[src/rtl/median_pkg.sv]
// Median driver shared types and constants.
// Window geometry and FSM encoding live here.
package median_pkg;

  localparam int WIN   = 9;
  localparam int IDX_W = $clog2(WIN + 1);

  typedef enum logic [1:0] {
    ST_FILL,
    ST_SEND,
    ST_WAIT,
    ST_HOLD
  } state_t;

  typedef logic [IDX_W-1:0] idx_t;

  function automatic logic is_last(input idx_t i);
    return i == idx_t'(WIN - 1);
  endfunction

endpackage

[src/rtl/median_driver_win_buf.sv]
// 3x3 window store: one write port, one read port.
// Entries are addressed in arrival order, 0..WIN-1.
module median_driver_win_buf
  import median_pkg::*;
#(
  parameter int WIDTH = 8
) (
  input  logic             CLK,
  input  logic             nRST,
  input  logic             i_we,
  input  idx_t             i_waddr,
  input  logic [WIDTH-1:0] i_wdata,
  input  idx_t             i_raddr,
  output logic [WIDTH-1:0] o_rdata
);

  logic [WIDTH-1:0] r_mem [WIN];
  logic [WIDTH-1:0] w_rdata;

  always_ff @(posedge CLK or negedge nRST) begin
    if (!nRST) begin
      for (int i = 0; i < WIN; i++)
        r_mem[i] <= '0;
    end else begin
      for (int i = 0; i < WIN; i++)
        if (i_we && i_waddr == idx_t'(i))
          r_mem[i] <= i_wdata;
    end
  end

  always_comb begin
    w_rdata = '0;
    for (int i = 0; i < WIN; i++)
      if (i_raddr == idx_t'(i))
        w_rdata = r_mem[i];
  end

  assign o_rdata = w_rdata;

endmodule

[src/rtl/median_driver.sv]
// Feeds 3x3 windows to an external median filter
// and captures its result with a WAIT timeout.
module median_driver
  import median_pkg::*;
#(
  parameter int WIDTH   = 8,
  parameter int TIMEOUT = 63
) (
  input  logic             CLK,
  input  logic             nRST,
  input  logic [WIDTH-1:0] PIX_IN,
  input  logic             PIX_VALID,
  output logic             PIX_READY,
  output logic [WIDTH-1:0] DI,
  output logic             DSI,
  input  logic [WIDTH-1:0] DO,
  input  logic             DSO,
  output logic [WIDTH-1:0] RES,
  output logic             RES_VALID,
  input  logic             RES_READY,
  output logic             ERR,
  input  logic             CLR_ERR
);

  localparam int TW = $clog2(TIMEOUT + 1);

  state_t           r_state;
  idx_t             r_cnt;
  idx_t             r_idx;
  logic [TW-1:0]    r_wcnt;
  logic [WIDTH-1:0] r_res;
  logic             r_res_valid;
  logic             r_err;

  logic             w_ready;
  logic             w_accept;
  logic             w_tmo;
  logic             w_send;
  logic [WIDTH-1:0] w_rdata;

  assign w_send   = (r_state == ST_SEND);
  assign w_ready  = (r_cnt < idx_t'(WIN)) && !w_send;
  assign w_accept = PIX_VALID && w_ready;
  // A DSO on the final WAIT cycle wins over the timeout.
  assign w_tmo    = (r_state == ST_WAIT) && !DSO &&
                    (r_wcnt == TW'(TIMEOUT));

  median_driver_win_buf #(
    .WIDTH (WIDTH)
  ) u_buf (
    .CLK     (CLK),
    .nRST    (nRST),
    .i_we    (w_accept),
    .i_waddr (r_cnt),
    .i_wdata (PIX_IN),
    .i_raddr (r_idx),
    .o_rdata (w_rdata)
  );

  always_ff @(posedge CLK or negedge nRST) begin
    if (!nRST) begin
      r_state     <= ST_FILL;
      r_cnt       <= '0;
      r_idx       <= '0;
      r_wcnt      <= '0;
      r_res       <= '0;
      r_res_valid <= 1'b0;
      r_err       <= 1'b0;
    end else begin
      if (w_accept)
        r_cnt <= r_cnt + 1'b1;

      if (w_tmo)
        r_err <= 1'b1;
      else if (CLR_ERR)
        r_err <= 1'b0;

      unique case (r_state)
        ST_FILL: begin
          if (r_cnt == idx_t'(WIN) ||
              (w_accept && r_cnt == idx_t'(WIN - 1))) begin
            r_state <= ST_SEND;
            r_idx   <= '0;
          end
        end
        ST_SEND: begin
          if (is_last(r_idx)) begin
            r_state <= ST_WAIT;
            r_cnt   <= '0;
            r_wcnt  <= '0;
            r_idx   <= '0;
          end else begin
            r_idx <= r_idx + 1'b1;
          end
        end
        ST_WAIT: begin
          if (DSO) begin
            r_res       <= DO;
            r_res_valid <= 1'b1;
            r_state     <= ST_HOLD;
          end else if (w_tmo) begin
            r_state <= ST_FILL;
          end else begin
            r_wcnt <= r_wcnt + 1'b1;
          end
        end
        ST_HOLD: begin
          if (RES_READY) begin
            r_res_valid <= 1'b0;
            r_state     <= ST_FILL;
          end
        end
        default: r_state <= ST_FILL;
      endcase
    end
  end

  // Strobe decodes straight from state so reset kills it at once.
  assign DSI       = w_send;
  assign DI        = w_send ? w_rdata : '0;
  assign PIX_READY = w_ready;
  assign RES       = r_res;
  assign RES_VALID = r_res_valid;
  assign ERR       = r_err;

endmodule

[config.mk]
export PLATFORM = asap7
export DESIGN_NAME = median_driver
export DESIGN_NICKNAME = d
export VERILOG_FILES = /design/src/rtl/median_pkg.sv /design/src/rtl/median_driver_win_buf.sv /design/src/rtl/median_driver.sv
export SDC_FILE = /design/constraint.sdc
export NUM_CORES = 1
export LEC_CHECK = 0
export ABC_AREA = 1
export BUFFER_PORTS_ARGS = -buffer_cell BUFx2_ASAP7_75t_R
export CAP_MARGIN = 30
export CORE_ASPECT_RATIO = 1.5
export CORE_MARGIN = 0.5
export CORE_UTILIZATION = 38
export CORNER = WC
export CTS_CLUSTER_SIZE = 24
export DETAILED_ROUTE_END_ITERATION = 12
export GPL_TIMING_DRIVEN = 0
export SYNTH_ARGS = -nofsm -noshare
export SYNTH_HDL_FRONTEND = slang
export SYNTH_SLANG_ARGS = --single-unit
[constraint.sdc]
# times in ps, capacitances in fF
create_clock -name CLK -period 610 [get_ports CLK]
set_clock_uncertainty 20 [all_clocks]
set_input_delay 61 -clock CLK [delete_from_list [all_inputs] [get_ports CLK]]
set_output_delay 61 -clock CLK [all_outputs]
set_load 1 [all_outputs]
Word-level counts from Yosys, hierarchy flattened. Index checks and enable logic that the tools add are counted.

Bits in registers: 98. Output and inout bits: 20. Bits of input ports: 22. Word-level logic and storage cells: 107.

Eq/ne operators: 28. Mux-type cells: 31. Add/sub/neg operators: 3. Reduce and logical (&&, ||, !) cells: 28. Order comparisons: 1.

Operators with widths (number): $mux 8 (10); $eq 4x3->1 const B (8); $mux 4 (5); $mux 6 (3); $eq 4x2->1 const B (4); $logic_and 1x1->1 (13); $eq 4x4->1 const B (3); $pmux 6 s2 (1); $mux 2 (5); $ne 2x2->1 const B (5); $add 4x1->4 const B (2); $eq 4x1->1 const B (2); $logic_not 4->1 (2); $pmux 2 s4 (1); $pmux 4 s2 (1); $reduce_and 4->1 (2); $reduce_bool 2->1 (4); $add 6x1->6 const B (1); $eq 6x6->1 const B (1); $eq 2x2->1 const B (2); $lt 4x4->1 const B (1); $mux 1 (4); $reduce_and 2->1 (2); $ne 3x3->1 const B (1); 7 further kinds (8).

Longest topological paths before layout.
Word-level depth: 11. Mapped depth: 9. Depth with buffers taken out: 8.

Cells and area by module. A second synthesis with hierarchy kept.

Cell total of the unflattened synthesis: 549. Area total of the unflattened synthesis: 81.765 µm².

Modules (own cells, without submodules): median_driver_win_buf (cells an instance 371, area an instance 58.160 µm², times used 1, seq. area each 27.294 µm²); median_driver (cells an instance 178, area an instance 23.605 µm², times used 1, seq. area each 9.856 µm²).

Worst setup path before layout. Ideal clock, no wire load.

Kind: reg2reg. From: register r_state[0]. To: register u_buf.r_mem[15] (netlist name). Cell stages (with the launch flop): 10. Data required time: 551.6 ps. Period minus slack after synthesis: 466.2 ps. Data arrival time: 407.7 ps. Slack: 143.8 ps. Cells stage by stage: DFFASRHQNx1 > INVx3 > NAND2x2 > INVx4 > AOI211x1 > NAND2x2 > NOR2x2 > BUFx12f > NAND2x2 > OAI21x1.

Cells in the longest elaborated chain, start to end: 5.

RTL lines: start: declaration (RTL line median_driver.sv:27) `state_t r_state;`; start signal: assignment (RTL line median_driver.sv:62) `r_state <= ST_FILL;`; start signal: assignment (RTL line median_driver.sv:82) `r_state <= ST_SEND;`; start signal: assignment (RTL line median_driver.sv:88) `r_state <= ST_WAIT;`; $eq 2x1->1 (RTL line median_driver.sv:41) `assign w_send = (r_state == ST_SEND);`; via DSI (RTL line median_driver.sv:15) `output logic DSI,`; $logic_not 1->1 (RTL line median_driver.sv:42) `assign w_ready = (r_cnt < idx_t'(WIN)) && !w_send;`; $logic_and 1x1->1 (RTL line median_driver.sv:42); $logic_and 1x1->1 (RTL line median_driver.sv:43) `assign w_accept = PIX_VALID && w_ready;`; $logic_and 1x1->1 (RTL line median_driver_win_buf.sv:26) `if (i_we && i_waddr == idx_t'(i))`; end signal: indexed assignment (RTL line median_driver_win_buf.sv:27) `r_mem[i] <= i_wdata;`; end: declaration (RTL line median_driver_win_buf.sv:17) `logic [WIDTH-1:0] r_mem [WIN];`.

The timed path passes the listed nets, and every way through them passes these cells. A chain may end at the register's enable or synchronous reset.

Final worst setup path.
From: register r_idx[0]. To: output DI[4].

Cells in the longest elaborated chain, start to end: 11. Elaborated cells between the ends (all ways): 19. Those cells by class: 8 x eq/ne; 10 x mux; 1 x reduce/logical.

RTL lines: start: declaration (RTL line median_driver.sv:29) `idx_t r_idx;`; start signal: assignment (RTL line median_driver.sv:93) `r_idx <= r_idx + 1'b1;`; $logic_not 4->1 (RTL line median_driver_win_buf.sv:34) `if (i_raddr == idx_t'(i))`; $mux 8 (8 in series) (RTL line median_driver_win_buf.sv:34); $mux 8 (*) (RTL line median_driver_win_buf.sv:34); $mux 8 (*) (RTL line median_driver.sv:120) `assign DI = w_send ? w_rdata : '0;`; end: declaration (RTL line median_driver.sv:14) `output logic [WIDTH-1:0] DI,`.

Every way passes the cells marked *; elsewhere a longest branch is shown, timed or not.

==> results.md <==
- The run finished with clean final reports.
- The delay contributed by the slowest stage of the critical path is 86 ps.
- The largest net degree at the start of global routing is 41.
- The CTS tree is done.
- Dividing the detail-routed wire length by the instance count gives 1.88 um.
- The H-tree generated during clock tree synthesis spans 3 levels.
- The deepest clock path buffer count is 2.
- The detailed-routed wire length on M4 is 84 um.
- The maximum operating frequency is 1710 MHz.
- The global-route wire length before repair is 2700 um.
- The detailed-route wire length is 1680 um.
- The synthesis warning total is 1.
- In this run the static leakage power is 897 nW.
- With fillers left out, the area of the finished cells amounts to 98.2 sq um.
- Of the total synthesized cell area, the portion taken by XOR and XNOR cells is 0.587%.
- The number of setup violations in the final report is 0.
- The detailed-routing wirelength on M2 is 589 um.
- The die is 13.0 um wide.
- The first detailed-routing pass ran for 4 iterations.
- The cell area that synthesis handed to floorplanning was 82.0 sq um.
- The layout filler cell count is 1098.
- The slowest stage cell on the critical path is DFFASRHQNx1_ASAP7_75t_R.
- Global routing finished with a remaining overflow of 0.
- The final-report hold violation count is 0.
- The fraction of final layout cells sized beyond drive strength 1 is 22.4%.
- Once detailed placement completed, the half-perimeter wirelength came to 1270 um.
- At the end of routability-driven placement, the weighted congestion stood at 0.569.
- The final period utilization is 95.9%.
- Ranked by total cell area, the synthesized netlist is headed by DFFASRHQNx1_ASAP7_75t_R (45%), NOR2x1_ASAP7_75t_R (9.2%), AO21x1_ASAP7_75t_R (9.0%), NAND2x1_ASAP7_75t_R (6.0%), OAI21x1_ASAP7_75t_R (5.5%).
- The number of instances in the synthesized netlist is 575.
- For this configuration, the core starts out at a cell density of 38.5%.
- The I/O pin count is 42.
- The count of inserted antenna diode cells is 0.
- The synthesized netlist devotes 20.9% of its cell area to compound gates.
- The total core area is 213 sq um.
- The count of pins over their slew limit is 0.
- Of the total synthesized cell area, the portion taken by AND, OR, NAND and NOR gates is 26.0%.
- The DRC violation count after routing is 0.
- Counting distinct cell types in the post-synthesis netlist gives 33.
- The count of port buffers added during placement is 33.
- The final layout contains 777 nets.
- The die is 19.0 um tall.
- The category of the critical setup timing path is reg2out.
- The launching element type of the critical path is a flop.
- Traced cell by cell, the critical path runs through BUFx2 > AND2x2 > AND2x2 > BUFx4f > NAND2x1 > NAND3x1 > NOR3x1 > OAI21x1 > BUFx2.
- The leading area contributor after synthesis is DFFASRHQNx1_ASAP7_75t_R.
- The clock transition at the register clock pins on the worst setup and hold paths after CTS is 42 ps.
- Using the TritonRoute via totals, the vias-per-cell ratio works out to 6.18.
- After synthesis, flip-flops and latches occupy 45.3% of the total area.
- Setup repair after global routing left no endpoint under its margin.
- The post-layout utilization of the core is 46.2%.
- The tightest slew margin relative to the limit is 53.2%.
- The adder-cell area share of the yosys netlist is 0%.
- Data on the critical path is required at its endpoint by 529 ps.
- The areal power density over the cells is 8130 nW/um^2.
- The all-layer global routing usage is 8.75%.
- The clock tree root buffer cell is BUFx4_ASAP7_75t_R.
- The cell area after placement is 93.1 sq um.
- Averaged over all synthesized cells, the footprint is 0.143 sq um.
- The via count of the first global-routing pass is 5389.
- After floorplanning, the core was divided into 66 placement rows.
- The max-capacitance violation count is 0.
- The detailed router finished its first iteration with 77 violations.
- The area enclosed by the die boundary is 247 sq um.
- Buffers inserted during clock tree synthesis total 9.
- The share of synthesized area in the top cell type comes to 45.3%.
- Relative to the synthesized area, the layout overhead comes to 19.9%.
- The routed design uses 957 um of M3 wire.
- Along the worst path, the maximum fanout reaches 10.
- The post-detailed-route count of antenna-violating nets is 0.
- The endpoint arrival time on the critical path is 504 ps.
- The clock sink total is 98.
- The total number of vias is 5509.
- The combinational family with the most area after synthesis is simple AND/OR/NAND/NOR gates.
- The clock reaches the later pin of the worst-skew pair after 99 ps.
- The worst path needs 585 ps of the cycle, external delays included.
- The class of the tightest hold or removal check is in2reg.
- The actual slew at the worst max-slew pin is 150 ps.
- The flop and latch count out of synthesis is 98.
- IR analysis of the VDD net gives a maximum drop of 1.81 mV.
- The worst setup path is captured at an output port.
- The design draws 0.798 mW.
-- through the flow --
stage,cells,setup slack (ps),hold slack [ps],setup TNS [ps]
after floorplan,672,144,12.8,0
final,892,24.9,6.43,0
after detailed placement,839,70.9,57.6,0
after global routing,892,2.64,4.14,0
after CTS,890,-0.874,4.47,-0.958
after global placement,837,73.1,56.0,0
-- critical path: cells and delay by family, from the launching register on --
family	cells	cell delay (ps)
AO/OA/AOI/OAI	1	25
AND/OR/NAND/NOR	5	168
buffers and inverters	3	124
flip-flops	1	86
-- kinds of logic (layout without fill, tap and decap cells) --
| family | Yosys count | in the layout |
|---|---|---|
| DFF | 98 | 98 |
| other | 1 | 98 |
| AOI/OAI and AO/OA | 161 | 161 |
| and+or+nand+nor | 211 | 211 |
| buffers and inverters | 101 | 189 |
| xor gates and xnor gates | 3 | 3 |
-- sequential cells by signal (all words and copies together) (netlist names) --
register,cells
RES_VALID,1
u_buf.r_mem,72
r_cnt,4
r_state,2
r_wcnt,6
r_idx,4
ERR,1
RES,8
-- cells in the final DEF, fill, tap and decap left out, types with 2 or more instances in the layout --
cell type	synthesis	layout
OA21x2_ASAP7_75t_R	9	9
AOI211x1_ASAP7_75t_R	15	15
NAND2x2_ASAP7_75t_R	9	11
INVx5_ASAP7_75t_R	0	2
INVx2_ASAP7_75t_R	3	3
BUFx6f_ASAP7_75t_R	2	4
BUFx3_ASAP7_75t_R	3	6
DFFASRHQNx1_ASAP7_75t_R	98	98
INVx3_ASAP7_75t_R	1	3
AOI21x1_ASAP7_75t_R	12	12
TIEHIx1_ASAP7_75t_R	1	98
OR3x1_ASAP7_75t_R	13	12
NOR2x1_ASAP7_75t_R	86	85
AND2x2_ASAP7_75t_R	11	11
BUFx4f_ASAP7_75t_R	1	2
BUFx8_ASAP7_75t_R	0	3
NOR3x1_ASAP7_75t_R	9	9
BUFx16f_ASAP7_75t_R	0	2
XOR2x2_ASAP7_75t_R	2	2
AO21x1_ASAP7_75t_R	84	84
AND3x1_ASAP7_75t_R	3	3
OR2x2_ASAP7_75t_R	2	2
INVx1_ASAP7_75t_R	67	65
BUFx2_ASAP7_75t_R	21	85
NAND3x1_ASAP7_75t_R	15	15
BUFx4_ASAP7_75t_R	0	10
NOR2x2_ASAP7_75t_R	5	6
OAI21x1_ASAP7_75t_R	39	39
NAND2x1_ASAP7_75t_R	56	54
-- report_power, final --
group	switching (mW)	leakage (nW)	total, mW	internal [mW]
Combinational	0.220	619	0.400	0.180
Sequential	0.0557	244	0.307	0.251
Clock	0.0497	33.5	0.0918	0.0420
Total	0.325	897	0.798	0.472
-- area by class of cell --
type	instances	area, sq um	area share, %
Tie cell	98	4.29	4.36
Buffer	29	2.77	2.82
Clock inverter	2	0.204	0.208
Multi-Input combinational cell	375	39.1	39.8
Timing Repair Buffer	72	5.82	5.92
Tap cell	132	3.85	3.92
Inverter	72	3.32	3.38
Sequential cell	98	37.1	37.8
Clock buffer	14	1.72	1.75
-- cells in the mapped netlist, drive strengths merged --
| cell type | count |
|---|---|
| DFFASRHQN | 98 |
| NOR2 | 91 |
| AO21 | 84 |
| INV | 72 |
| NAND2 | 65 |
| OAI21 | 39 |
| BUF | 29 |
| NAND3 | 16 |
| AOI211 | 15 |
| OR3 | 13 |
| AOI21 | 12 |
| AND2 | 11 |
| NOR3 | 9 |
| OA21 | 9 |
| AND3 | 4 |
| OR2 | 2 |
| XOR2 | 2 |
| OA211 | 1 |
| OAI22 | 1 |
| TIEHI | 1 |
| XNOR2 | 1 |
-- routing by layer --
layer / up-vias / global-route usage [%] / share of wire (%)
M1: 2107 / - / -
M5: 0 / 2.54 / 2.6
M3: 195 / 19.8 / 57
M2: 3167 / 18.3 / 35
M7: - / 0 / 0
M6: 0 / 0 / 0
M4: 40 / 1.53 / 5.0
-- timing repair --
item	CTS	global route
setup endpoints to repair	8	8
setup buffers	4	2
hold buffers	31	0
gates resized for setup	8	9
cloned	0	0
endpoints found under the hold margin	102	0
pin swaps	2	1
-- path summary, 6_finish.rpt --
path	slack (ps)	cells after the start	endpoint	startpoint
worst max-delay path	25	9	DI[4]	r_idx[0]
worst min-delay path	6	4	r_cnt[0]	PIX_VALID
worst max register to register	96	9	u_buf.r_mem[15]	r_state[0]
worst min register to register	62	1	u_buf.r_mem[14]	u_buf.r_mem[14]
max in group asynchronous	477	4	u_buf.r_mem[15]	nRST
min in group asynchronous	17	4	r_wcnt[3]	nRST
(Power assumes the default switching activity.)
